The PDK used here is ASAP7 with modified .lib files: the timing, capacitance and power values were changed, while the .lef, .gds and wire RC files are unchanged. All results below are for the modified .lib, and differ from what the original PDK gives.

File: src/rtl/div_seq_unit.sv
// Multi-cycle restoring divider answering the ALU DIV/DIVU handshake.
// Quotient is returned on Lo, remainder on Hi, with a one-cycle validOut pulse.
module div_seq_unit #(
  parameter int WIDTH = 32
) (
  input  logic             clk,
  input  logic             rst_n,
  input  logic             validIn,
  input  logic             sign,
  input  logic [WIDTH-1:0] SrcA,
  input  logic [WIDTH-1:0] SrcB,
  output logic             validOut,
  output logic [WIDTH-1:0] Hi,
  output logic [WIDTH-1:0] Lo,
  output logic             busy
);

  localparam int CW = $clog2(WIDTH) + 1;
  localparam logic [CW-1:0]    LAST_C    = CW'(WIDTH - 1);
  localparam logic [CW-1:0]    CNT_ONE_C = {{(CW-1){1'b0}}, 1'b1};
  localparam logic [CW-1:0]    CNT_ZERO_C = {CW{1'b0}};
  localparam logic [WIDTH-1:0] ONE_C     = {{(WIDTH-1){1'b0}}, 1'b1};
  localparam logic [WIDTH-1:0] ZERO_C    = {WIDTH{1'b0}};

  typedef enum logic [1:0] {
    IDLE = 2'd0,
    CALC = 2'd1,
    FIX  = 2'd2,
    DONE = 2'd3
  } state_t;

  // Two's-complement negation when en is set, pass-through otherwise.
  function automatic logic [WIDTH-1:0] cond_neg_f(input logic [WIDTH-1:0] v, input logic en);
    logic [WIDTH-1:0] r;
    if (en) begin
      r = ~v + ONE_C;
    end else begin
      r = v;
    end
    return r;
  endfunction

  state_t           state_r, state_s;
  logic [WIDTH-1:0] quo_r, quo_s;
  logic [WIDTH-1:0] dvs_r, dvs_s;
  logic [WIDTH-1:0] rem_r, rem_s;
  logic [CW-1:0]    count_r, count_s;
  logic             q_neg_r, q_neg_s;
  logic             r_neg_r, r_neg_s;
  logic [WIDTH-1:0] hi_r, hi_s;
  logic [WIDTH-1:0] lo_r, lo_s;
  logic             valid_r, valid_s;
  logic             busy_r, busy_s;
  logic [WIDTH:0]   shift_s;
  logic [WIDTH:0]   diff_s;

  // State register.
  always_ff @(posedge clk or negedge rst_n) begin
    if (!rst_n) begin
      state_r <= IDLE;
    end else begin
      state_r <= state_s;
    end
  end

  // Datapath and output registers.
  always_ff @(posedge clk or negedge rst_n) begin
    if (!rst_n) begin
      quo_r   <= ZERO_C;
      dvs_r   <= ZERO_C;
      rem_r   <= ZERO_C;
      count_r <= CNT_ZERO_C;
      q_neg_r <= 1'b0;
      r_neg_r <= 1'b0;
      hi_r    <= ZERO_C;
      lo_r    <= ZERO_C;
      valid_r <= 1'b0;
      busy_r  <= 1'b0;
    end else begin
      quo_r   <= quo_s;
      dvs_r   <= dvs_s;
      rem_r   <= rem_s;
      count_r <= count_s;
      q_neg_r <= q_neg_s;
      r_neg_r <= r_neg_s;
      hi_r    <= hi_s;
      lo_r    <= lo_s;
      valid_r <= valid_s;
      busy_r  <= busy_s;
    end
  end

  // Next-state, one restoring iteration per CALC cycle, and result fix-up.
  always_comb begin
    state_s = state_r;
    quo_s   = quo_r;
    dvs_s   = dvs_r;
    rem_s   = rem_r;
    count_s = count_r;
    q_neg_s = q_neg_r;
    r_neg_s = r_neg_r;
    hi_s    = hi_r;
    lo_s    = lo_r;
    valid_s = 1'b0;
    busy_s  = busy_r;
    // The remainder never exceeds the divisor, so one extra bit holds the trial result sign.
    shift_s = {rem_r, quo_r[WIDTH-1]};
    diff_s  = shift_s - {1'b0, dvs_r};

    case (state_r)
      IDLE: begin
        if (validIn) begin
          state_s = CALC;
          quo_s   = cond_neg_f(SrcA, sign & SrcA[WIDTH-1]);
          dvs_s   = cond_neg_f(SrcB, sign & SrcB[WIDTH-1]);
          q_neg_s = sign & (SrcA[WIDTH-1] ^ SrcB[WIDTH-1]);
          r_neg_s = sign & SrcA[WIDTH-1];
          rem_s   = ZERO_C;
          count_s = CNT_ZERO_C;
          busy_s  = 1'b1;
        end else begin
          state_s = IDLE;
          busy_s  = 1'b0;
        end
      end
      CALC: begin
        if (!validIn) begin
          state_s = IDLE;
          busy_s  = 1'b0;
        end else begin
          if (!diff_s[WIDTH]) begin
            rem_s = diff_s[WIDTH-1:0];
            quo_s = {quo_r[WIDTH-2:0], 1'b1};
          end else begin
            rem_s = shift_s[WIDTH-1:0];
            quo_s = {quo_r[WIDTH-2:0], 1'b0};
          end
          count_s = count_r + CNT_ONE_C;
          if (count_r == LAST_C) begin
            state_s = FIX;
          end else begin
            state_s = CALC;
          end
        end
      end
      FIX: begin
        lo_s    = cond_neg_f(quo_r, q_neg_r);
        hi_s    = cond_neg_f(rem_r, r_neg_r);
        valid_s = 1'b1;
        busy_s  = 1'b0;
        state_s = DONE;
      end
      DONE: begin
        state_s = IDLE;
        busy_s  = 1'b0;
      end
      default: begin
        state_s = IDLE;
        busy_s  = 1'b0;
      end
    endcase
  end

  assign validOut = valid_r;
  assign Hi       = hi_r;
  assign Lo       = lo_r;
  assign busy     = busy_r;

endmodule
File: config.mk
export PLATFORM = asap7
export DESIGN_NAME = div_seq_unit
export DESIGN_NICKNAME = d
export VERILOG_FILES = /design/src/rtl/div_seq_unit.sv
export SDC_FILE = /design/constraint.sdc
export NUM_CORES = 1
export LEC_CHECK = 0
export BUFFER_PORTS_ARGS = -buffer_cell BUFx2_ASAP7_75t_R
export CORE_MARGIN = 3
export CORE_UTILIZATION = 61
export CORNER = WC
export CTS_CLUSTER_SIZE = 10
export DETAILED_ROUTE_END_ITERATION = 10
export PLACE_DENSITY_LB_ADDON = 0.08
export SLEW_MARGIN = 5
export SYNTH_ARGS = -nofsm -noshare
export SYNTH_HDL_FRONTEND = slang
export SYNTH_SLANG_ARGS = --single-unit
export WC_NLDM_LIB_FILES = /design/modified/asap7sc7p5t_AO_RVT_SS_nldm_211120.lib /design/modified/asap7sc7p5t_INVBUF_RVT_SS_nldm_220122.lib /design/modified/asap7sc7p5t_OA_RVT_SS_nldm_211120.lib /design/modified/asap7sc7p5t_SIMPLE_RVT_SS_nldm_211120.lib /design/modified/asap7sc7p5t_SEQ_RVT_SS_nldm_220123.lib
File: constraint.sdc
# times in ps, capacitances in fF
create_clock -name clk -period 1380 [get_ports clk]
set_clock_uncertainty 10 [all_clocks]
set_input_delay 207 -clock clk [delete_from_list [all_inputs] [get_ports clk]]
set_output_delay 207 -clock clk [all_outputs]
set_load 5 [all_outputs]
File: asap7_excerpts/config.mk
# Excerpt of asap7/config.mk
# A value set with ?= is a default, which the design's own settings replace.
export DONT_USE_CELLS          = *x1p*_ASAP7* *xp*_ASAP7*
export DONT_USE_CELLS          += SDF* ICG*
export PLACE_DENSITY ?= 0.60
export MIN_ROUTING_LAYER       ?= M2
export MIN_CLK_ROUTING_LAYER   ?= M4
export MAX_ROUTING_LAYER       ?= M7
File: asap7_excerpts/tech.lef
# Excerpt of asap7/lef/asap7_tech_1x_201209.lef
LAYER M1
  TYPE ROUTING ;
  DIRECTION VERTICAL ;
  PITCH 0.036 ;
  WIDTH 0.018 ;
END M1
LAYER M2
  TYPE ROUTING ;
  DIRECTION HORIZONTAL ;
  WIDTH 0.018 ;
  PITCH 0.045 0.036 ;
END M2
LAYER M3
  TYPE ROUTING ;
  DIRECTION VERTICAL ;
  PITCH 0.036 ;
  WIDTH 0.018 ;
END M3
LAYER M4
  TYPE ROUTING ;
  DIRECTION HORIZONTAL ;
  PITCH 0.048 ;
  WIDTH 0.024 ;
END M4
LAYER M5
  TYPE ROUTING ;
  DIRECTION VERTICAL ;
  PITCH 0.048 ;
  WIDTH 0.024 ;
END M5
LAYER M6
  TYPE ROUTING ;
  DIRECTION HORIZONTAL ;
  PITCH 0.064 ;
  WIDTH 0.032 ;
END M6
LAYER M7
  TYPE ROUTING ;
  DIRECTION VERTICAL ;
  PITCH 0.064 ;
  WIDTH 0.032 ;
  TYPE ROUTING ;
  DIRECTION VERTICAL ;
END M7
# Excerpt of asap7/lef/asap7sc7p5t_28_R_1x_220121a.lef
SITE asap7sc7p5t
  CLASS CORE ;
  SIZE 0.054 BY 0.270 ;
END asap7sc7p5t
File: asap7_excerpts/setRC.tcl
# Excerpt of asap7/setRC.tcl
# Resistance in kohm and capacitance in fF, per um of wire. Final timing uses extracted values instead.
set_layer_rc -layer M2 -resistance 4.62311E-02 -capacitance 1.84542E-01
set_layer_rc -layer M3 -resistance 3.63251E-02 -capacitance 1.53955E-01
set_layer_rc -layer M4 -resistance 2.03083E-02 -capacitance 1.89434E-01
set_layer_rc -layer M5 -resistance 1.93005E-02 -capacitance 1.71593E-01
set_layer_rc -layer M6 -resistance 1.18619E-02 -capacitance 1.76146E-01
set_layer_rc -layer M7 -resistance 1.25311E-02 -capacitance 1.47030E-01
set_wire_rc -signal -resistance 3.23151E-02 -capacitance 1.73323E-01
set_wire_rc -clock -resistance 5.13971E-02 -capacitance 1.44549E-01
File: asap7_excerpts/modified/cells.lib
/* Modified .lib (not the original ASAP7 values) */
/* Excerpt of the modified library that the flow read. It holds, for a selection of cell families,
   the type with the most instances after synthesis of the first run. Some cells of the worst setup
   path after layout of the first run are included. Some of that path's arcs have their delay table,
   with only the index points near the path's slews and loads. Of an arc's conditions, only those
   that set its delay on the path are kept. The other tables are samples, cut to their first index
   points. Units and nominal conditions, the same in each file, are given once. Everything else is
   left out. */
/* /design/modified/asap7sc7p5t_AO_RVT_SS_nldm_211120.lib (modified) */
library (asap7sc7p5t_AO_RVT_SS_nldm_211120) {
  delay_model : table_lookup;
  capacitive_load_unit (1,ff);
  leakage_power_unit : "1pW";
  time_unit : "1ps";
  voltage_unit : "1V";
  nom_voltage : 0.63;
  lu_table_template (delay_template_7x7_x1) {
    variable_1 : input_net_transition;
    variable_2 : total_output_net_capacitance;
  }
  cell (AO21x1_ASAP7_75t_R) {
    area : 0.08748;
    leakage_power () {
      value : 2552.91;
    }
    pin (Y) {
      direction : output;
      function : "(A1 * A2) + (B)";
      timing () {
        related_pin : "A1";
        timing_sense : positive_unate;
        timing_type : combinational;
        cell_fall (delay_template_7x7_x1) {
          index_1 ("20, 40");
          index_2 ("1.44, 2.88");
          values ( \
            "42.4226, 51.1573", \
            "49.041, 57.785" \
          );
        }
      }
    }
    pin (A1) {
      direction : input;
      capacitance : 0.380734;
      rise_capacitance : 0.380734;
      fall_capacitance : 0.375224;
    }
    pin (A2) {
      direction : input;
      capacitance : 0.390906;
      rise_capacitance : 0.39073;
      fall_capacitance : 0.390906;
    }
    pin (B) {
      direction : input;
      capacitance : 0.391564;
      rise_capacitance : 0.388752;
      fall_capacitance : 0.391564;
    }
  }
}
/* /design/modified/asap7sc7p5t_INVBUF_RVT_SS_nldm_220122.lib (modified) */
library (asap7sc7p5t_INVBUF_RVT_SS_nldm_211120) {
  lu_table_template (delay_template_7x7_x1) {
    variable_1 : input_net_transition;
    variable_2 : total_output_net_capacitance;
  }
  power_lut_template (power_template_7x7_x1) {
    variable_1 : input_transition_time;
    variable_2 : total_output_net_capacitance;
  }
  cell (BUFx2_ASAP7_75t_R) {
    area : 0.0729;
    leakage_power () {
      value : 2847.71;
    }
    pin (Y) {
      direction : output;
      function : "A";
      internal_power () {
        related_pin : "A";
        rise_power (power_template_7x7_x1) {
          index_1 ("5, 10");
          index_2 ("1.44, 2.88");
          values ( \
            "0.130087, 0.136012", \
            "0.128289, 0.134016" \
          );
        }
      }
    }
    pin (A) {
      direction : input;
      capacitance : 0.42546;
      rise_capacitance : 0.42546;
      fall_capacitance : 0.425355;
    }
  }
  cell (BUFx3_ASAP7_75t_R) {
    area : 0.08748;
    pin (Y) {
      direction : output;
      function : "A";
      timing () {
        related_pin : "A";
        timing_sense : positive_unate;
        timing_type : combinational;
        cell_fall (delay_template_7x7_x1) {
          index_1 ("40, 80");
          index_2 ("5.76, 11.52, 23.04");
          values ( \
            "68.6573, 83.5522, 111.594", \
            "85.2943, 100.522, 128.727" \
          );
        }
      }
    }
    pin (A) {
      direction : input;
      capacitance : 0.493674;
      rise_capacitance : 0.493631;
      fall_capacitance : 0.493674;
    }
  }
  cell (INVx1_ASAP7_75t_R) {
    area : 0.04374;
    leakage_power () {
      value : 1145.6;
    }
    pin (Y) {
      direction : output;
      function : "!A";
      timing () {
        related_pin : "A";
        timing_sense : negative_unate;
        timing_type : combinational;
        cell_fall (delay_template_7x7_x1) {
          index_1 ("40, 80, 160");
          index_2 ("0.72, 1.44, 2.88, 5.76");
          values ( \
            "25.3277, 33.1822, 45.0131, 64.6802", \
            "34.1567, 45.4794, 62.0792, 86.495", \
            "46.2215, 61.8564, 84.7303, 119.388" \
          );
        }
      }
    }
    pin (A) {
      direction : input;
      capacitance : 0.474588;
      rise_capacitance : 0.474588;
      fall_capacitance : 0.474052;
    }
  }
}
/* /design/modified/asap7sc7p5t_OA_RVT_SS_nldm_211120.lib (modified) */
library (asap7sc7p5t_OA_RVT_SS_nldm_211120) {
  lu_table_template (delay_template_7x7_x1) {
    variable_1 : input_net_transition;
    variable_2 : total_output_net_capacitance;
  }
  cell (OA21x2_ASAP7_75t_R) {
    area : 0.10206;
    leakage_power () {
      value : 3144.56;
    }
    pin (Y) {
      direction : output;
      function : "(A1 * B) + (A2 * B)";
      timing () {
        related_pin : "A1";
        timing_sense : positive_unate;
        timing_type : combinational;
        cell_fall (delay_template_7x7_x1) {
          index_1 ("80, 160");
          index_2 ("1.44, 2.88, 5.76");
          values ( \
            "72.2292, 79.9177, 92.1587", \
            "87.795, 95.657, 108.721" \
          );
        }
      }
    }
    pin (A1) {
      direction : input;
      capacitance : 0.384754;
      rise_capacitance : 0.381248;
      fall_capacitance : 0.384754;
    }
    pin (A2) {
      direction : input;
      capacitance : 0.407193;
      rise_capacitance : 0.407193;
      fall_capacitance : 0.406609;
    }
    pin (B) {
      direction : input;
      capacitance : 0.398706;
      rise_capacitance : 0.398706;
      fall_capacitance : 0.39416;
    }
  }
}
/* /design/modified/asap7sc7p5t_SIMPLE_RVT_SS_nldm_211120.lib (modified) */
library (asap7sc7p5t_SIMPLE_RVT_SS_nldm_211120) {
  lu_table_template (delay_template_7x7_x1) {
    variable_1 : input_net_transition;
    variable_2 : total_output_net_capacitance;
  }
  power_lut_template (power_template_7x7_x1) {
    variable_1 : input_transition_time;
    variable_2 : total_output_net_capacitance;
  }
  cell (AND2x2_ASAP7_75t_R) {
    area : 0.08748;
    leakage_power () {
      value : 4200.74;
    }
    pin (Y) {
      direction : output;
      function : "(A * B)";
    }
    pin (A) {
      direction : input;
      capacitance : 0.313247;
      rise_capacitance : 0.313247;
      fall_capacitance : 0.306008;
    }
    pin (B) {
      direction : input;
      capacitance : 0.343272;
      rise_capacitance : 0.342922;
      fall_capacitance : 0.343272;
    }
  }
  cell (AND4x1_ASAP7_75t_R) {
    area : 0.10206;
    pin (Y) {
      direction : output;
      function : "(A * B * C * D)";
      timing () {
        related_pin : "C";
        timing_sense : positive_unate;
        timing_type : combinational;
        cell_fall (delay_template_7x7_x1) {
          index_1 ("20, 40");
          index_2 ("0.72, 1.44, 2.88");
          values ( \
            "36.3761, 41.6824, 51.286", \
            "44.901, 50.2373, 59.8542" \
          );
        }
      }
    }
    pin (A) {
      direction : input;
      capacitance : 0.387143;
      rise_capacitance : 0.386682;
      fall_capacitance : 0.387143;
    }
    pin (B) {
      direction : input;
      capacitance : 0.357659;
      rise_capacitance : 0.357659;
      fall_capacitance : 0.351492;
    }
    pin (C) {
      direction : input;
      capacitance : 0.355116;
      rise_capacitance : 0.355116;
      fall_capacitance : 0.347878;
    }
    pin (D) {
      direction : input;
      capacitance : 0.368537;
      rise_capacitance : 0.368537;
      fall_capacitance : 0.360361;
    }
  }
  cell (FAx1_ASAP7_75t_R) {
    area : 0.20412;
    pin (CON) {
      direction : output;
      function : "(!A * !B) + (!A * !CI) + (!B * !CI)";
      timing () {
        related_pin : "B";
        timing_sense : negative_unate;
        timing_type : combinational;
        when : "(!A * CI)";
        cell_rise (delay_template_7x7_x1) {
          index_1 ("80, 160");
          index_2 ("0.72, 1.44");
          values ( \
            "83.9674, 101.483", \
            "107.746, 131.033" \
          );
        }
      }
    }
    pin (SN) {
      direction : output;
      function : "(A * B * !CI) + (A * !B * CI) + (!A * B * CI) + (!A * !B * !CI)";
    }
    pin (A) {
      direction : input;
      capacitance : 1.37876;
      rise_capacitance : 1.37876;
      fall_capacitance : 1.37606;
    }
    pin (B) {
      direction : input;
      capacitance : 1.50861;
      rise_capacitance : 1.50778;
      fall_capacitance : 1.50861;
    }
    pin (CI) {
      direction : input;
      capacitance : 1.1448;
      rise_capacitance : 1.14103;
      fall_capacitance : 1.1448;
    }
  }
  cell (MAJx2_ASAP7_75t_R) {
    area : 0.13122;
    leakage_power () {
      value : 6161.59;
    }
    pin (Y) {
      direction : output;
      function : "(A * B) + (A * C) + (B * C)";
    }
    pin (A) {
      direction : input;
      capacitance : 0.455822;
      rise_capacitance : 0.455587;
      fall_capacitance : 0.455822;
    }
    pin (B) {
      direction : input;
      capacitance : 0.857909;
      rise_capacitance : 0.851021;
      fall_capacitance : 0.857909;
    }
    pin (C) {
      direction : input;
      capacitance : 0.723749;
      rise_capacitance : 0.723749;
      fall_capacitance : 0.722349;
    }
  }
  cell (NAND2x1_ASAP7_75t_R) {
    area : 0.08748;
    leakage_power () {
      value : 1856.22;
    }
    pin (Y) {
      direction : output;
      function : "(!A) + (!B)";
      timing () {
        related_pin : "A";
        timing_sense : negative_unate;
        timing_type : combinational;
        cell_rise (delay_template_7x7_x1) {
          index_1 ("5, 10, 20");
          index_2 ("0.72, 1.44, 2.88");
          values ( \
            "15.851, 20.8772, 30.7176", \
            "17.5921, 22.6614, 32.5428", \
            "21.3383, 26.3768, 36.2585" \
          );
        }
      }
    }
    pin (A) {
      direction : input;
      capacitance : 0.850907;
      rise_capacitance : 0.850907;
      fall_capacitance : 0.821026;
    }
    pin (B) {
      direction : input;
      capacitance : 0.850488;
      rise_capacitance : 0.850404;
      fall_capacitance : 0.850488;
    }
  }
  cell (NOR2x1_ASAP7_75t_R) {
    area : 0.08748;
    leakage_power () {
      value : 2299.3;
    }
    pin (Y) {
      direction : output;
      function : "(!A * !B)";
      timing () {
        related_pin : "B";
        timing_sense : negative_unate;
        timing_type : combinational;
        cell_fall (delay_template_7x7_x1) {
          index_1 ("40, 80, 160");
          index_2 ("0.72, 1.44");
          values ( \
            "38.7237, 48.5072", \
            "52.4405, 66.2149", \
            "72.2648, 91.0533" \
          );
        }
      }
    }
    pin (A) {
      direction : input;
      capacitance : 0.883793;
      rise_capacitance : 0.858306;
      fall_capacitance : 0.883793;
    }
    pin (B) {
      direction : input;
      capacitance : 0.898315;
      rise_capacitance : 0.898315;
      fall_capacitance : 0.896695;
    }
  }
  cell (OR3x1_ASAP7_75t_R) {
    area : 0.08748;
    leakage_power () {
      value : 2715.93;
    }
    pin (Y) {
      direction : output;
      function : "(A) + (B) + (C)";
      timing () {
        related_pin : "A";
        timing_sense : positive_unate;
        timing_type : combinational;
        cell_rise (delay_template_7x7_x1) {
          index_1 ("5, 10");
          index_2 ("0.72, 1.44");
          values ( \
            "24.8335, 31.1247", \
            "27.0848, 33.407" \
          );
        }
      }
    }
    pin (A) {
      direction : input;
      capacitance : 0.384425;
      rise_capacitance : 0.384425;
      fall_capacitance : 0.383907;
    }
    pin (B) {
      direction : input;
      capacitance : 0.357632;
      rise_capacitance : 0.353016;
      fall_capacitance : 0.357632;
    }
    pin (C) {
      direction : input;
      capacitance : 0.357997;
      rise_capacitance : 0.351743;
      fall_capacitance : 0.357997;
    }
  }
  cell (TIEHIx1_ASAP7_75t_R) {
    area : 0.04374;
    leakage_power () {
      value : 1.64764;
    }
    pin (H) {
      direction : output;
      function : "1";
    }
  }
  cell (XNOR2x2_ASAP7_75t_R) {
    area : 0.16038;
    leakage_power () {
      value : 6428.72;
    }
    pin (Y) {
      direction : output;
      function : "(A * B) + (!A * !B)";
      timing () {
        related_pin : "A";
        timing_sense : positive_unate;
        timing_type : combinational;
        when : "B";
        cell_rise (delay_template_7x7_x1) {
          index_1 ("5, 10");
          index_2 ("1.44, 2.88, 5.76");
          values ( \
            "33.8372, 40.0819, 50.8716", \
            "35.2415, 41.4883, 52.2791" \
          );
        }
      }
      internal_power () {
        related_pin : "B";
        when : "!A";
        rise_power (power_template_7x7_x1) {
          index_1 ("5, 10, 20");
          index_2 ("1.44, 2.88, 5.76");
          values ( \
            "0.603472, 0.612082, 0.620416", \
            "0.59795, 0.606378, 0.614745", \
            "0.592502, 0.60098, 0.609388" \
          );
        }
      }
    }
    pin (A) {
      direction : input;
      capacitance : 0.61349;
      rise_capacitance : 0.612936;
      fall_capacitance : 0.61349;
    }
    pin (B) {
      direction : input;
      capacitance : 0.583978;
      rise_capacitance : 0.583978;
      fall_capacitance : 0.526081;
    }
  }
}
/* /design/modified/asap7sc7p5t_SEQ_RVT_SS_nldm_220123.lib (modified) */
library (asap7sc7p5t_SEQ_RVT_SS_nldm_220123) {
  lu_table_template (delay_template_7x7) {
    variable_1 : input_net_transition;
    variable_2 : total_output_net_capacitance;
  }
  power_lut_template (passive_power_template_7x1) {
    variable_1 : input_transition_time;
  }
  cell (DFFASRHQNx1_ASAP7_75t_R) {
    area : 0.37908;
    leakage_power () {
      value : 6206.8;
    }
    pin (QN) {
      direction : output;
      function : "IQN";
      timing () {
        related_pin : "CLK";
        timing_sense : non_unate;
        timing_type : rising_edge;
        cell_rise (delay_template_7x7) {
          index_1 ("10, 20, 40");
          index_2 ("1.44, 2.88");
          values ( \
            "84.5446, 97.8884", \
            "88.2335, 101.579", \
            "95.0861, 108.429" \
          );
        }
      }
    }
    pin (CLK) {
      direction : input;
      capacitance : 0.303787;
      rise_capacitance : 0.303787;
      fall_capacitance : 0.303377;
      internal_power () {
        when : "(!D * !RESETN * !SETN * !QN)";
        rise_power (passive_power_template_7x1) {
          index_1 ("5, 10");
          values ( \
            "0.267458, 0.265477" \
          );
        }
      }
    }
    pin (D) {
      direction : input;
      capacitance : 0.369468;
      rise_capacitance : 0.369468;
      fall_capacitance : 0.365185;
    }
    pin (RESETN) {
      direction : input;
      capacitance : 0.492817;
      rise_capacitance : 0.492817;
      fall_capacitance : 0.490746;
    }
    pin (SETN) {
      direction : input;
      capacitance : 0.718487;
      rise_capacitance : 0.718487;
      fall_capacitance : 0.71813;
    }
    ff (IQN,IQNN) {
      clear : "!SETN";
      clocked_on : "CLK";
      next_state : "!D";
      preset : "!RESETN";
    }
  }
}
# results with the modified .lib
# --- Word level (Yosys, flattened, before mapping) ---
# Cells that the tools add are included.
totals:
  output_inout_bits: 66
  input_bits: 68
  wordCells: 60
  reg_bits: 172
op_classes:
  n_reduce_logical: 5
  eq_ne: 7
  n_mux: 23
  n_bitwise: 8
  add_sub_neg: 6
ops:
  columns: ["op", "n"]
  rows:
  - ["32-bit 2-to-1 mux", 9]
  - ["32-bit by 1-bit adder with 32-bit output (second input constant)", 4]
  - ["32-bit inverter", 4]
  - ["32-bit one-hot mux with 2 select lines", 2]
  - ["33-bit by 32-bit subtractor with 33-bit output", 1]
  - ["6-bit 2-to-1 mux", 2]
  - ["6-bit one-hot mux with 2 select lines", 1]
  - ["2-bit one-hot mux with 4 select lines", 1]
  - ["6-bit by 1-bit adder with 6-bit output (second input constant)", 1]
  - ["6-bit by 5-bit equality test with 1-bit output (second input constant)", 1]
  - ["2-bit != test (second input constant)", 3]
  - ["1-bit 2-to-1 mux", 5]
  - ["2-bit equality test (second input constant)", 2]
  - ["2-bit 2-to-1 mux", 2]
  - ["1-bit AND", 3]
  - ["1-bit one-hot mux with 3 select lines", 1]
  - ["3-bit AND reduction", 1]
  - ["2-bit by 1-bit equality test with 1-bit output (second input constant)", 1]
  - ["2-bit logical NOT", 1]
  - ["2-bit AND reduction", 1]
  - ["2-bit nonzero test", 1]
  - ["2-bit OR reduction", 1]
  - ["1-bit XOR", 1]

# --- Longest topological paths before layout ---
# Gate-level depths: netlist of the first run.
logic_depth:
  word_depth: 5
  depth_mapped: 16
  depth_no_buf: 13

# --- Worst setup path after synthesis of the first run ---
# No wires, ideal clock.
synth_timing:
  path_type: "input -> register"
  start: "in SrcB[4]"
  end: "reg dvs_r[30]"
  setup_ps: 33.2
  path_stages: 11
  n_path_buf: 1
  arrival_ps: 1017.3
  setup_slack_ps: 319.5
  required_time_ps: 1336.8
  path_cell_list: "OR5x1 OR4x2 OR3x2 OR4x2 OR4x2 OR4x1 OR3x1 AND3x1 OAI21x1 OA21x2 BUFx6f"
synth_between:
  elab_chain_cells: 3
synth_lines:
  columns: ["element", "line_no", "rtl"]
  rows:
  - ["from (decl)", "11", "input logic [WIDTH-1:0] SrcB,"]
  - ["32-bit inverter", "36", "r = ~v + ONE_C;"]
  - ["32-bit by 1-bit adder with 32-bit output", "36", null]
  - ["32-bit 2-to-1 mux", "35", "if (en) begin"]
  - ["to (signal assigned)", "81", "dvs_r <= dvs_s;"]
  - ["to (decl)", "45", "logic [WIDTH-1:0] dvs_r, dvs_s;"]
# No other way between the ends.
# A chain may end at the register's enable or synchronous reset.

# --- Worst setup path after layout of the first run ---
layout_timing:
  start: "reg rem_r[0]"
  end: "reg rem_r[16]"
layout_between:
  elab_chain_cells: 4
layout_lines:
  columns: ["element", "line_no", "rtl"]
  rows:
  - ["from (decl)", "46", "logic [WIDTH-1:0] rem_r, rem_s;"]
  - ["from (signal assigned)", "82", "rem_r <= rem_s;"]
  - ["33-bit by 32-bit subtractor with 33-bit output", "108", "diff_s = shift_s - {1'b0, dvs_r};"]
  - ["32-bit 2-to-1 mux", "131", "if (!diff_s[WIDTH]) begin"]
  - ["32-bit 2-to-1 mux", "127", "if (!validIn) begin"]
  - ["32-bit one-hot mux with 2 select lines", "110", "case (state_r)"]
# No other way between the ends. The select of a mux whose other input is x is not followed.

# --- Cells and area after synthesis of the first run, for the excerpt's cell types ---
synth_cell_usage:
  columns: ["lib_cell", "n", "total_area_um2"]
  rows:
  - ["BUFx2", 204, 14.872]
  - ["DFFASRHQNx1", 172, 65.202]
  - ["AO21x1", 154, 13.472]
  - ["INVx1", 134, 5.861]
  - ["XNOR2x2", 117, 18.764]
  - ["OA21x2", 114, 11.635]
  - ["AND2x2", 106, 9.273]
  - ["NAND2x1", 61, 5.336]
  - ["OR3x1", 59, 5.161]
  - ["AND4x1", 18, 1.837]
  - ["NOR2x1", 17, 1.487]
  - ["MAJx2", 14, 1.837]
  - ["FAx1", 1, 0.204]
  - ["BUFx3", 1, 0.087]
  - ["TIEHIx1", 1, 0.044]
  - ["other types (31)", 343, 41.888]
  - ["all cells", 1516, 196.961]

# --- Slew, load and delay along the final worst setup path of the first run ---
# Extracted parasitics: loads include the wires, and delays are computed at the effective capacitance, not at the whole load.
layout_launch:
  path_type: "register -> register"
  launch_clk_at_ps: 184.5
layout_arcs:
  columns: ["lib_cell", "pins", "edges", "input_wire_delay_ps", "input_slew_ps", "load_fF", "arc_delay_ps"]
  rows:
  - ["DFFASRHQNx1", "CLK->QN", "rise->rise", 0.0, 32.1, 2.56, 102.7]
  - ["INVx1", "A->Y", "rise->fall", 0.1, 57.6, 4.61, 65.3]
  - ["FAx1", "B->CON", "fall->rise", 0.6, 83.3, 1.35, 100.5]
  - ["INVx1", "A->Y", "rise->fall", 0.1, 128.5, 0.77, 42.4]
  - ["MAJx2", "C->Y", "fall->fall", 0.1, 47.5, 0.92, 80.9]
  - ["MAJx2", "C->Y", "fall->fall", 0.1, 28.0, 2.10, 80.3]
  - ["AO21x1", "A1->Y", "fall->fall", 0.1, 38.0, 2.20, 52.9]
  - ["AND4x1", "C->Y", "fall->fall", 0.3, 33.6, 1.14, 45.2]
  - ["OA211x2", "A1->Y", "fall->fall", 0.1, 22.3, 1.83, 75.0]
  - ["AOI211x1", "A1->Y", "fall->rise", 0.1, 36.2, 4.01, 63.2]
  - ["NOR2x1", "B->Y", "rise->fall", 0.5, 115.5, 1.05, 68.5]
  - ["BUFx3", "A->Y", "fall->fall", 0.0, 68.2, 19.37, 111.5]
  - ["OA21x2", "A1->Y", "fall->fall", 4.2, 116.3, 0.92, 76.5]
  - ["OAI22x1", "B2->Y", "fall->rise", 0.0, 24.9, 0.51, 30.4]
layout_path_end:
  arrival_ps: 1186.4
  required_time_ps: 1513.7
  setup_slack_ps: 327.3

# results with the modified .lib
==> reports/qor.txt, run 1 <==
RUN STATUS
-----------------------------------------------------------------------------------------------------
Status ................................................................................. finished clean

PLACED DESIGN
-----------------------------------------------------------------------------------------------------
HPWL Detailed ..........................................................................      3120 µm
Placed Area ............................................................................      204 µm²
Gp weighted congestion .................................................................        0.576
Count of buffers inserted at the top-level ports .......................................          133

STA
-----------------------------------------------------------------------------------------------------
Final-report max-slew violation count ..................................................            0
Post-Route Hold Slack ..................................................................      35.6 ps
Minimum period implied by the final worst setup slack ..................................      1053 ps
Final setup violating endpoints ........................................................            0
Setup repair after global routing missed its margin ....................................           no
Final clock period utilization by the worst path .......................................        76.3%
Total negative slack for setup checks ..................................................         0 ps
Max Freq ...............................................................................      950 MHz
Max-slew headroom at the worst pin .....................................................        16.4%
Fin. Hold Viols ........................................................................            0
Worst-margin pin slew ..................................................................       268 ps

SYNTH
-----------------------------------------------------------------------------------------------------
Area share of the leading cell type in the synthesized netlist .........................        33.1%
Sequential area share after synthesis ..................................................        33.1%
Combinational family with the most area after synthesis ................................ compound AO/OA/AOI/OAI gates
Fraction of registers with async set/reset .............................................         100%
XOR/XNOR Fraction of Synth Area ........................................................        13.2%
Primary FF master, synth ............................................................... DFFASRHQNx1_ASAP7_75t_R
Synthesized instance count .............................................................         1516
Complex-gate fraction of the synthesized area ..........................................        25.4%
Combined area of all synthesized cells .................................................      197 µm²
Leading area contributor after synthesis ............................................... DFFASRHQNx1_ASAP7_75t_R
Synthesis-stage register bit count .....................................................          172
Yosys warning total ....................................................................            1
Post-synth cell types ..................................................................           46
Post-synthesis simple-gate area fraction ...............................................        16.3%
Post-synthesis share of cell area spent on full adders, half adders and majority gates .        1.04%
Post-Syn Area per Cell .................................................................    0.130 µm²
Cell types occupying the most area after synthesis ..................................... DFFASRHQNx1_ASAP7_75t_R 33%, XNOR2x2_ASAP7_75t_R 9.5%, BUFx2_ASAP7_75t_R 7.6%, AO21x1_ASAP7_75t_R 6.8%, OA21x2_ASAP7_75t_R 5.9%

POWER
-----------------------------------------------------------------------------------------------------
Cell leakage power .....................................................................      3950 nW
Power Dens Cells .......................................................................  1410 mW/mm²
Worst-case vdd ir drop .................................................................   0.000646 V

DRT
-----------------------------------------------------------------------------------------------------
Wire length on M3 ......................................................................      1960 µm
Number of nets with antenna violations after detailed routing ..........................            0
Wl on M2 ...............................................................................      1550 µm
Vias/cell ..............................................................................         7.46
Routed length per instance .............................................................      2.25 µm
Total routed wirelength ................................................................      4010 µm
Iteration count of the initial detailed-routing pass ...................................            4
Post-route DRC violation count .........................................................            0
Routed via count .......................................................................        13305
Total length of routed M4 wires ........................................................       381 µm
Number of DRC markers in iteration 0 ...................................................          294

DIE
-----------------------------------------------------------------------------------------------------
Total Die Area .........................................................................      575 µm²
Core ar. ...............................................................................      315 µm²
Effective utilization at floorplan .....................................................        62.6%
Vertical die dimension .................................................................      24.0 µm
Die W ..................................................................................      24.0 µm
Count of pins on the block boundary ....................................................          134
Row count ..............................................................................           65

FINISH
-----------------------------------------------------------------------------------------------------
Most frequent cells in the layout ...................................................... 172 x DFFASRHQNx1_ASAP7_75t_R, 172 x TIEHIx1_ASAP7_75t_R, 154 x AO21x1_ASAP7_75t_R, 134 x BUFx2_ASAP7_75t_R, 131 x INVx1_ASAP7_75t_R
Antenna diode count ....................................................................            0
Layout Cell Area excl Fill .............................................................      208 µm²
Filler cell count ......................................................................         1794
Area growth syn-to-layout ..............................................................        5.83%
Fraction of final layout cells sized beyond drive strength 1 ...........................        38.7%
Storage cell area ......................................................................     65.2 µm²
Final nets .............................................................................         1711
Multi-input gate area in the final layout ..............................................      110 µm²

SETUP PATH
-----------------------------------------------------------------------------------------------------
Data required time of the worst path ...................................................      1514 ps
Kind of capture point of the worst setup path ..........................................     register
Peak fanout along the critical path ....................................................           30
Largest delay share family, worst path ................................................. compound AO/OA/AOI/OAI gates
Total buffers and inverters traversed by the critical path .............................            3
Worst path cell trace .................................................................. INVx1 -> FAx1 -> INVx1 -> MAJx2 -> MAJx2 -> AO21x1 -> AND4x1 -> OA211x2 -> AOI211x1 -> NOR2x1 -> BUFx3 -> OA21x2 -> OAI22x1
Critical path launch point .............................................................     rem_r[0]
CP peak stage delay ....................................................................       112 ps
Data arrival time of the critical path .................................................      1186 ps
Type of the worst setup path ........................................................... register to register
Launch instance of the worst register-to-register path .................................     rem_r[0]
Crit path launch type ..................................................................     register
Crit-path slowest cell ................................................................. BUFx3_ASAP7_75t_R

CLOCK TREE
-----------------------------------------------------------------------------------------------------
Number of post-CTS setup repair buffers ................................................            0
Sink count of the clock tree ...........................................................          172
Clock tree from TritonCTS ..............................................................        built
Clock latency on the worst-skew pair ...................................................       188 ps
Clock root cell ........................................................................ BUFx4_ASAP7_75t_R
Clock-pin transition on the worst setup and hold timing paths ..........................        35 ps
Depth of the CTS H-tree ................................................................            4
CTS-repair resized insts ...............................................................            0
Deepest clock path buffer count ........................................................            2
Num CTS Buffers ........................................................................           17
Quantity of hold-fixing buffers added after cts ........................................            0

GLOBAL ROUTE
-----------------------------------------------------------------------------------------------------
Global-route congestion overflow total .................................................            0
Number of global-route vias before repair ..............................................        11986
Overall Global Routing Usage ...........................................................        8.16%
Wire length of the first global-routing pass ...........................................      6220 µm
Maximum number of pins on one net before global-route repair ...........................           78

WORST HOLD PATH
-----------------------------------------------------------------------------------------------------
Type of the most critical hold path .................................................... input pin to async pin

RUN
-----------------------------------------------------------------------------------------------------
Max cap viols ..........................................................................            0

[flip-flops by register name (all words and copies together), names as in the netlist, 2 cells and up]
signal and flops:
Lo 32, quo_r 32, state_r 2, rem_r 32
dvs_r 32, Hi 32, count_r 6
[through the flow]
stage / power (mW) / cells / worst slack (ps) / util, %
final: 0.295 / 1783 / 327 / 66.3
after global routing: 0.304 / 1783 / 264 / 66.3
after floorplan: 0.207 / 1687 / 320 / -
after detailed placement: 0.214 / 1753 / 265 / 64.7
after CTS: 0.295 / 1783 / 327 / 66.3
after global placement: 0.213 / 1753 / 272 / 64.7
[Yosys cell counts (2+ instances only)]
cell,number
NOR2x1_ASAP7_75t_R,17
AO21x1_ASAP7_75t_R,154
OR4x2_ASAP7_75t_R,5
AO221x1_ASAP7_75t_R,23
BUFx4f_ASAP7_75t_R,2
AND5x1_ASAP7_75t_R,2
OA22x2_ASAP7_75t_R,2
AOI21x1_ASAP7_75t_R,20
XNOR2x2_ASAP7_75t_R,117
OA31x2_ASAP7_75t_R,2
XOR2x2_ASAP7_75t_R,45
AND4x1_ASAP7_75t_R,18
AND2x2_ASAP7_75t_R,106
OR2x2_ASAP7_75t_R,26
BUFx2_ASAP7_75t_R,204
AND3x1_ASAP7_75t_R,48
OA21x2_ASAP7_75t_R,114
OAI21x1_ASAP7_75t_R,68
NAND2x1_ASAP7_75t_R,61
OA211x2_ASAP7_75t_R,20
AOI211x1_ASAP7_75t_R,5
OR2x4_ASAP7_75t_R,2
OR4x1_ASAP7_75t_R,8
DFFASRHQNx1_ASAP7_75t_R,172
OR3x1_ASAP7_75t_R,59
INVx1_ASAP7_75t_R,134
AO32x1_ASAP7_75t_R,40
OAI22x1_ASAP7_75t_R,3
AO22x1_ASAP7_75t_R,9
MAJx2_ASAP7_75t_R,14
[path summary, 6_finish.rpt]
check / to / slack [ps] / depth (start not counted)
max: rem_r[16] / 327 / 13
max reg2reg: rem_r[16] / 327 / 13
min in group clk: quo_r[0] / 70 / 3
min: Lo[24] / 36 / 1
min reg2reg: Lo[25] / 79 / 1
max in group asynchronous: Hi[14] / 947 / 3
[routing by layer]
metal / GRT usage, % / part of all wire, %
M4: 2.11 / 9.5
M7: 0 / 0
M5: 1.93 / 2.9
M3: 16.5 / 49
M6: 0 / 0
M2: 18.9 / 39
[report_power, final]
part | total [mW] | switching [mW] | internal [mW]
sequential | 0.120 | 0.0101 | 0.110
combinational | 0.0915 | 0.0287 | 0.0595
clock | 0.0828 | 0.0328 | 0.0498
[area by class of cell]
cell class / instances / share of cell area (%)
tie: 172 / 3.61
clock buffer: 24 / 2.11
timing repair buffer: 146 / 5.30
multi-input combinational: 999 / 52.9
clock inverter: 6 / 0.196
inverter: 134 / 2.84
sequential: 172 / 31.3
tap: 130 / 1.82
[kinds of logic after synthesis]
group                    Yosys count
flip-flops                       172
buffers and inverters            344
XOR/XNOR                         162
AO/OA/AOI/OAI                    466
other                              1
adder cells (fa/ha/maj)           15
AND/OR/NAND/NOR                  356
No activity file was read; power rests on OpenSTA's default activity.
==> run 2: changes to the inputs <==
--- a/config.mk
+++ b/config.mk
@@ -5,9 +5,10 @@
 export SDC_FILE = /design/constraint.sdc
 export NUM_CORES = 1
 export LEC_CHECK = 0
+export ABC_AREA = 1
 export BUFFER_PORTS_ARGS = -buffer_cell BUFx2_ASAP7_75t_R
 export CORE_MARGIN = 3
-export CORE_UTILIZATION = 61
+export CORE_UTILIZATION = 62
 export CORNER = WC
 export CTS_CLUSTER_SIZE = 10
 export DETAILED_ROUTE_END_ITERATION = 10
==> constraint.sdc (replaced) <==
# times in ps, capacitances in fF
create_clock -name clk -period 1090 [get_ports clk]
set_clock_uncertainty 10 [all_clocks]
set_input_delay 163.5 -clock clk [delete_from_list [all_inputs] [get_ports clk]]
set_output_delay 163.5 -clock clk [all_outputs]
set_load 5 [all_outputs]
# results with the modified .lib
==> run 2 against run 1 <==
Compared with the run above:
- sequential share of layout area is 3.6 points lower
- synthesized cell count is 23% higher
- maximum frequency rose by 20%
- combinational power increased to 5.2 times the previous value
- core utilization rose by 2.1 points
- total power rose to 2.7 times the previous value
- worst hold slack got worse by 19 ps
- routed wire length up 14%
- die area up 7.5%
- clock-buffer cell count shrank 5
- final cell count rose by 23%
- critical endpoint is now rem_r[1]
- largest power group is now combinational logic
==> reports/qor.txt, run 2 <==
FINISH
-----------------------------------------------------------------------------------------------------
Antenna diode count ....................................................................            0   unchanged
Area growth syn-to-layout ..............................................................        7.01%
Final standard cell utilization of the core ............................................        68.3%   +2.1 points
Fraction of final layout cells sized beyond drive strength 1 ...........................        28.3%   -10 points
Leading cell type in the layout, fill and taps excluded ................................ INVx1_ASAP7_75t_R
Layout Cell Area excl Fill .............................................................      236 µm²   +13%
Most frequent cells in the layout ...................................................... 319 x INVx1_ASAP7_75t_R, 217 x NAND2x1_ASAP7_75t_R, 198 x AO21x1_ASAP7_75t_R, 172 x DFFASRHQNx1_ASAP7_75t_R, 172 x TIEHIx1_ASAP7_75t_R
Multi-input gate area in the final layout ..............................................      125 µm²   +14%
Filler cell count ......................................................................         2008   +12%
Final nets .............................................................................         2120   +24%
Storage cell area ......................................................................     65.2 µm²   unchanged

DRT
-----------------------------------------------------------------------------------------------------
Vias/cell ..............................................................................         6.88   -7.8%
Number of DRC markers in iteration 0 ...................................................          400   +36%
Total length of routed M4 wires ........................................................       646 µm   +70%
Routed length per instance .............................................................      2.08 µm   -7.6%
Number of nets with antenna violations after detailed routing ..........................            0   unchanged
Post-route DRC violation count .........................................................            0   unchanged
Routed via count .......................................................................        15143   +14%
Iteration count of the initial detailed-routing pass ...................................            4   unchanged
Wl on M2 ...............................................................................      2020 µm   +31%
Total routed wirelength ................................................................      4570 µm   +14%
Wire length on M3 ......................................................................      1830 µm   -6.8%

CLOCK TREE
-----------------------------------------------------------------------------------------------------
Sink count of the clock tree ...........................................................          172   unchanged
Clock-pin transition on the worst setup and hold timing paths ..........................        37 ps   +2 ps
Depth of the CTS H-tree ................................................................            4   unchanged
Clock latency on the worst-skew pair ...................................................       188 ps   about the same
Quantity of hold-fixing buffers added after cts ........................................            1   +1
Clock root cell ........................................................................ BUFx4_ASAP7_75t_R
Clock tree from TritonCTS ..............................................................        built
CTS-repair resized insts ...............................................................            0   unchanged
Deepest clock path buffer count ........................................................            2   unchanged
Number of post-CTS setup repair buffers ................................................            0   unchanged
Num CTS Buffers ........................................................................           17   unchanged

SYNTH
-----------------------------------------------------------------------------------------------------
Cell types occupying the most area after synthesis ..................................... DFFASRHQNx1_ASAP7_75t_R 30%, AOI21x1_ASAP7_75t_R 8.7%, NAND2x1_ASAP7_75t_R 8.6%, AO21x1_ASAP7_75t_R 7.9%, XOR2x2_ASAP7_75t_R 6.8%
Commonest cells in the synthesized netlist ............................................. 326 x INVx1_ASAP7_75t_R, 217 x NAND2x1_ASAP7_75t_R, 198 x AO21x1_ASAP7_75t_R, 172 x DFFASRHQNx1_ASAP7_75t_R, 165 x AOI21x1_ASAP7_75t_R
Most frequent cell after synthesis ..................................................... INVx1_ASAP7_75t_R
XOR/XNOR Fraction of Synth Area ........................................................        11.1%   -2.1 points
Synthesized instance count .............................................................         1866   +23%
Combinational family with the most area after synthesis ................................ compound AO/OA/AOI/OAI gates
Post-Syn Area per Cell .................................................................    0.118 µm²   -9.1%
Combined area of all synthesized cells .................................................      220 µm²   +12%
Post-synthesis share of cell area spent on full adders, half adders and majority gates .       0.152%   -0.88 points
Fraction of registers with async set/reset .............................................         100%   unchanged
Synthesis-stage register bit count .....................................................          172   unchanged
Primary FF master, synth ............................................................... DFFASRHQNx1_ASAP7_75t_R
Post-synthesis simple-gate area fraction ...............................................        22.5%   +6.2 points
Yosys warning total ....................................................................            1   unchanged
Leading area contributor after synthesis ............................................... DFFASRHQNx1_ASAP7_75t_R
Complex-gate fraction of the synthesized area ..........................................        23.2%   -2.2 points
Area share of the leading cell type in the synthesized netlist .........................        29.6%   -3.5 points
Post-synth cell types ..................................................................           43   -6.5%
Sequential area share after synthesis ..................................................        29.6%   -3.5 points

PLACED DESIGN
-----------------------------------------------------------------------------------------------------
Gp weighted congestion .................................................................        0.580   +0.69%
Count of buffers inserted at the top-level ports .......................................          133   unchanged
Placed Area ............................................................................      231 µm²   +13%
HPWL Detailed ..........................................................................      3710 µm   +19%
Pre-CTS setup slack ....................................................................       228 ps   -36.5 ps

POWER
-----------------------------------------------------------------------------------------------------
Power Dens Cells .......................................................................  3320 mW/mm²   +140%
Cell leakage power .....................................................................      4100 nW   +3.8%
Worst-case vdd ir drop .................................................................    0.00136 V   +110%

DIE
-----------------------------------------------------------------------------------------------------
Effective utilization at floorplan .....................................................        63.9%   +1.3 points
Row count ..............................................................................           68   +4.6%
Count of pins on the block boundary ....................................................          134   unchanged
Vertical die dimension .................................................................      24.9 µm   +3.7%
Total Die Area .........................................................................      618 µm²   +7.5%
Core ar. ...............................................................................      345 µm²   +9.7%
Die W ..................................................................................      24.9 µm   +3.7%

SETUP PATH
-----------------------------------------------------------------------------------------------------
Crit-path slowest cell ................................................................. BUFx3_ASAP7_75t_R
Launch instance of the worst register-to-register path .................................     rem_r[0]
Critical R2R Capture ...................................................................     rem_r[1]
Reg2reg setup slack ....................................................................       215 ps   -112 ps
Crit path launch type ..................................................................     register
Data required time of the worst path ...................................................      1256 ps   -258 ps
Worst path cell trace .................................................................. INVx1 -> FAx1 -> INVx1 -> AO21x1 -> AND2x2 -> AO21x1 -> AO21x1 -> AOI21x1 -> XOR2x2 -> BUFx3 -> AOI21x1 -> AOI21x1 -> INVx2
Data arrival time of the critical path .................................................      1041 ps   -145 ps
CP peak stage delay ....................................................................       126 ps   +15 ps
Kind of capture point of the worst setup path ..........................................     register
Type of the worst setup path ........................................................... register to register
Peak fanout along the critical path ....................................................           18   -40%
Worst reg2reg path depth ...............................................................           13   unchanged

STA
-----------------------------------------------------------------------------------------------------
Setup repair after global routing missed its margin ....................................           no
Max Freq ...............................................................................     1140 MHz   +20%
Max-slew headroom at the worst pin .....................................................        17.9%   +1.5 points
Final clock period utilization by the worst path .......................................        80.3%   +4.0 points
Worst-margin pin slew ..................................................................       263 ps   -4.92 ps
Total negative slack for setup checks ..................................................         0 ps   unchanged
Final-report max-slew violation count ..................................................            0   unchanged
Minimum period implied by the final worst setup slack ..................................       875 ps   -178 ps
Fin. Hold Viols ........................................................................            0   unchanged
Final setup violating endpoints ........................................................            0   unchanged
Post-Route Hold Slack ..................................................................      16.3 ps   -19.4 ps
Least setup slack across all paths after layout ........................................       215 ps   -112 ps

RUN
-----------------------------------------------------------------------------------------------------
Max cap viols ..........................................................................            0   unchanged

GLOBAL ROUTE
-----------------------------------------------------------------------------------------------------
Overall Global Routing Usage ...........................................................        8.88%   +0.72 points
Global-route congestion overflow total .................................................            0   unchanged
Wire length of the first global-routing pass ...........................................      7160 µm   +15%
Maximum number of pins on one net before global-route repair ...........................           78   unchanged
Number of global-route vias before repair ..............................................        13350   +11%

WORST HOLD PATH
-----------------------------------------------------------------------------------------------------
Type of the most critical hold path .................................................... input pin to async pin

RUN STATUS
-----------------------------------------------------------------------------------------------------
Status ................................................................................. finished clean

==> run 2: changes by cell type in the layout (fill, tap and decap cells not counted), sizes merged, moves of 33 or more <==
cell   delta
AOI21   +145
XOR2     +53
INV     +252
NAND2   +160
NOR2     +39
OA21     -85
XNOR2    -63
AO21     +44
OR3      -34
AO32     -37
AND2     +44
NAND3    +33
==> run 2: area by class of cell <==
type	instances	area share, %
multi-input combinational	1165	53.2
timing repair buffer	143	4.62
tie	172	3.19
sequential	172	27.6
clock buffer	19	1.61
clock inverter	13	0.575
inverter	380	7.47
tap	136	1.68
==> run 2: per-layer routing <==
layer	vias to the layer above	global-route usage (%)	share of wire [%]
M1	5895	-	-
M6	0	0	0
M4	74	3.53	14
M5	2	1.32	1.6
M3	956	14.4	40
M7	-	0	0
M2	8216	24.4	44
==> run 2: critical path: cells and delay by family, from the launching register on <==
kind            cells  cell delay, ps
buf+inv             4             261
xor+xnor            1             114
simple gates        1              42
flops               1             121
fa+ha+maj           1              93
compound gates      6             216
==> run 2: cells by family (layout without fill, tap and decap cells) <==
kind of cell | Yosys count | count (layout)
fa+ha+maj | 2 | 2
xor+xnor | 152 | 152
compound gates | 486 | 486
other cells | 1 | 172
flops | 172 | 172
buf+inv | 528 | 555
simple gates | 525 | 525
==> run 2: worst max path at each step <==
stage | slack, ps | cells past startpoint | to | start
floorplan | 377 | 13 | rem_r[8] | rem_r[0]
global placement | 245 | 11 | quo_r[16] | validIn
detailed placement | 228 | 13 | rem_r[1] | rem_r[0]
CTS | 215 | 13 | rem_r[1] | rem_r[0]
global route | 169 | 13 | rem_r[1] | rem_r[0]
finish | 215 | 13 | rem_r[1] | rem_r[0]
==> run 2: where the power goes <==
part / switching (mW) / internal, mW / total (mW)
registers: 0.0321 / 0.168 / 0.201
logic: 0.196 / 0.277 / 0.476
clock network: 0.0475 / 0.0593 / 0.107
total: 0.275 / 0.504 / 0.784
==> run 2: through the flow <==
stage	power, mW	std cells
2_1_floorplan	0.642	2037
6_report	0.784	2200
3_3_place_gp	0.672	2167
5_1_grt	0.813	2200
4_1_cts	0.782	2200
3_5_place_dp	0.676	2167
==> run 3: changes to the inputs <==
--- a/config.mk
+++ b/config.mk
@@ -5,10 +5,10 @@
 export SDC_FILE = /design/constraint.sdc
 export NUM_CORES = 1
 export LEC_CHECK = 0
-export ABC_AREA = 1
+export ABC_AREA = 0
 export BUFFER_PORTS_ARGS = -buffer_cell BUFx2_ASAP7_75t_R
 export CORE_MARGIN = 3
-export CORE_UTILIZATION = 62
+export CORE_UTILIZATION = 61
 export CORNER = WC
 export CTS_CLUSTER_SIZE = 10
 export DETAILED_ROUTE_END_ITERATION = 10
==> constraint.sdc (replaced) <==
# times in ps, capacitances in fF
create_clock -name clk -period 850 [get_ports clk]
set_clock_uncertainty 10 [all_clocks]
set_input_delay 127.5 -clock clk [delete_from_list [all_inputs] [get_ports clk]]
set_output_delay 127.5 -clock clk [all_outputs]
set_load 5 [all_outputs]
# results with the modified .lib
==> run 3 against run 2 <==
Compared with the run above:
- the flow now finishes with violations (negative setup slack)
- sequential share of layout area is 2.6 points higher
- die area is 7.0% lower
- final cell count is 16% lower
- combinational power is 68% lower
- worst setup slack worse by 270 ps
- maximum frequency is 3.5% lower
- critical path depth is 1 higher
- core utilization is 0.099 points higher
- critical path type unchanged
- largest cell class unchanged
- largest power group is now registers
==> reports/qor.txt, run 3 (synthesis gave the netlist of run 1 again) <==
CLOCK TREE
----------------------------------------------------------------------------
Sink count of the clock tree ..................................          172   unchanged
Clock root cell ............................................... BUFx4_ASAP7_75t_R
Deepest clock path buffer count ...............................            2   unchanged
Clock latency on the worst-skew pair ..........................       188 ps   about the same
Clock-pin transition on the worst setup and hold timing paths .        36 ps   -2 ps
Clock tree from TritonCTS .....................................        built
Depth of the CTS H-tree .......................................            4   unchanged
Num CTS Buffers ...............................................           17   unchanged

DRT
----------------------------------------------------------------------------
Total routed wirelength .......................................      4140 µm   -9.5%
Routed via count ..............................................        13823   -8.7%
Number of DRC markers in iteration 0 ..........................          240   -40%
Iteration count of the initial detailed-routing pass ..........            4   unchanged
Routed length per instance ....................................      2.23 µm   +7.2%
Vias/cell .....................................................         7.44   +8.1%
Number of nets with antenna violations after detailed routing .            0   unchanged
Post-route DRC violation count ................................            0   unchanged

STA
----------------------------------------------------------------------------
Worst-margin pin slew .........................................       267 ps   +3.86 ps
Post-Route Hold Slack .........................................      10.5 ps   -5.79 ps
Fin. Hold Viols ...............................................            0   unchanged
Final-report max-slew violation count .........................            0   unchanged
Setup repair after global routing missed its margin ...........          yes
Minimum period implied by the final worst setup slack .........       906 ps   +31.3 ps
Max-slew headroom at the worst pin ............................        16.7%   -1.2 points
Least setup slack across all paths after layout ...............     -56.2 ps   -271 ps
Final clock period utilization by the worst path ..............         107%   +26 points
Final setup violating endpoints ...............................           33   +33
Max Freq ......................................................     1100 MHz   -3.5%

FINISH
----------------------------------------------------------------------------
Filler cell count .............................................         1779   -11%
Area growth syn-to-layout .....................................        9.34%
Final nets ....................................................         1783   -16%
Storage cell area .............................................     65.2 µm²   unchanged
Fraction of final layout cells sized beyond drive strength 1 ..        41.5%   +13 points
Most frequent cells in the layout ............................. 172 x DFFASRHQNx1_ASAP7_75t_R, 172 x TIEHIx1_ASAP7_75t_R, 154 x AO21x1_ASAP7_75t_R, 140 x BUFx2_ASAP7_75t_R, 129 x INVx1_ASAP7_75t_R
Multi-input gate area in the final layout .....................      110 µm²   -12%
Layout Cell Area excl Fill ....................................      215 µm²   -8.7%
Antenna diode count ...........................................            0   unchanged
Final standard cell utilization of the core ...................        68.4%   +0.099 points

POWER
----------------------------------------------------------------------------
Power Dens Cells ..............................................  2250 mW/mm²   -32%
Worst-case vdd ir drop ........................................    0.00109 V   -20%
Net switching fraction of the power ...........................        24.9%   -10 points
P_sw ..........................................................       121 µW   -56%
Cell internal pwr .............................................       360 µW   -29%
Cell leakage power ............................................      4220 nW   +2.8%
Part of the total power dissipated in combinational logic .....        31.3%   -29 points
Clock Power Share .............................................        28.5%   +15 points
Total power of the final layout ...............................       485 µW   -38%
Sequential fraction of design power ...........................        40.3%   +15 points

GLOBAL ROUTE
----------------------------------------------------------------------------
Wire length of the first global-routing pass ..................      6490 µm   -9.3%
Overall Global Routing Usage ..................................        8.51%   -0.37 points
Number of global-route vias before repair .....................        12531   -6.1%
Maximum number of pins on one net before global-route repair ..           72   -7.7%
Global-route congestion overflow total ........................            0   unchanged

SETUP PATH
----------------------------------------------------------------------------
Type of the worst setup path .................................. register to register
Crit path launch type .........................................     register
Data required time of the worst path ..........................      1015 ps   -241 ps
Peak fanout along the critical path ...........................           29   +11
Kind of capture point of the worst setup path .................     register
Data arrival time of the critical path ........................      1071 ps   +30 ps

PLACED DESIGN
----------------------------------------------------------------------------
Pre-CTS setup slack ...........................................      -118 ps   -347 ps
Count of buffers inserted at the top-level ports ..............          133   unchanged
HPWL Detailed .................................................      3220 µm   -13%
Placed Area ...................................................      209 µm²   -9.2%
Gp weighted congestion ........................................        0.574   -1.1%

RUN STATUS
----------------------------------------------------------------------------
Status ........................................................ finished, violations left
Failing checks ................................................ negative setup slack

DIE
----------------------------------------------------------------------------
Die W .........................................................      24.0 µm   -3.6%
Effective utilization at floorplan ............................        62.6%   -1.3 points
Row count .....................................................           65   -4.4%
Total Die Area ................................................      575 µm²   -7.0%
Vertical die dimension ........................................      24.0 µm   -3.6%
Count of pins on the block boundary ...........................          134   unchanged
Core ar. ......................................................      315 µm²   -8.8%

WORST HOLD PATH
----------------------------------------------------------------------------
Type of the most critical hold path ........................... input pin to register

RUN
----------------------------------------------------------------------------
Max cap viols .................................................            0   unchanged

[run 3: final cells by class]
cell class,count,share of cell area (%)
tap,130,1.76
multi-input combinational,999,51.2
timing repair buffer,218,8.18
clock inverter,8,0.271
clock buffer,24,2.03
sequential,172,30.3
tie,172,3.49
inverter,134,2.76
[run 3: final timing paths]
check,from,endpoint,slack [ps],depth (start not counted)
max,dvs_r[0],rem_r[0],-56,14
min,SrcB[30],dvs_r[30],10,4
max reg2reg,dvs_r[0],rem_r[0],-56,14
min reg2reg,Lo[25],Lo[25],79,1
max in group asynchronous,rst_n,Hi[31],685,3
min in group asynchronous,rst_n,Lo[27],51,3
[run 3: critical path: stages, from the launching register on]
cell and delay [ps]:
DFFASRHQNx1_ASAP7_75t_R 103, INVx2_ASAP7_75t_R 30, NAND2x1_ASAP7_75t_R 23, FAx1_ASAP7_75t_R 70, INVx1_ASAP7_75t_R 36, MAJx2_ASAP7_75t_R 74, MAJx2_ASAP7_75t_R 70, AO21x1_ASAP7_75t_R 50
AND4x1_ASAP7_75t_R 42, OA211x2_ASAP7_75t_R 71, AOI211x1_ASAP7_75t_R 47, NOR2x2_ASAP7_75t_R 70, BUFx12f_ASAP7_75t_R 74, OR3x1_ASAP7_75t_R 63, AO32x1_ASAP7_75t_R 52
[run 3: power groups by stage]
stage / logic (mW) / registers (mW) / clock network [mW]
3_5_place_dp: 0.150 / 0.200 / 0
3_3_place_gp: 0.149 / 0.199 / 0
5_1_grt: 0.159 / 0.197 / 0.146
4_1_cts: 0.151 / 0.195 / 0.139
2_1_floorplan: 0.140 / 0.195 / 0
6_report: 0.152 / 0.195 / 0.138
[run 3: repair_timing]
action | 4_1_cts | 5_1_grt
hold buffers | 3 | 2
gates resized for setup | 4 | 0
setup buffers | 2 | 2
hold endpoints to repair | 31 | 3
pin swaps | 4 | 4
endpoints found under the setup margin | 33 | 33
[run 3: per-layer routing]
layer  routed length, µm  GRT usage, %  vias up
M3                  2000          17.1      777
M6                     0             0        0
M2                  1550          19.6     7648
M1                     -             -     5274
M7                     0             0        -
M4                   440          2.24      124
M5                   147          2.38        0
[run 3: stage by stage]
step	setup TNS, ps	instances
2_1_floorplan	-3111	1687
3_3_place_gp	-1883	1816
3_5_place_dp	-1981	1816
4_1_cts	-1260	1853
5_1_grt	-2480	1857
6_report	-1394	1857
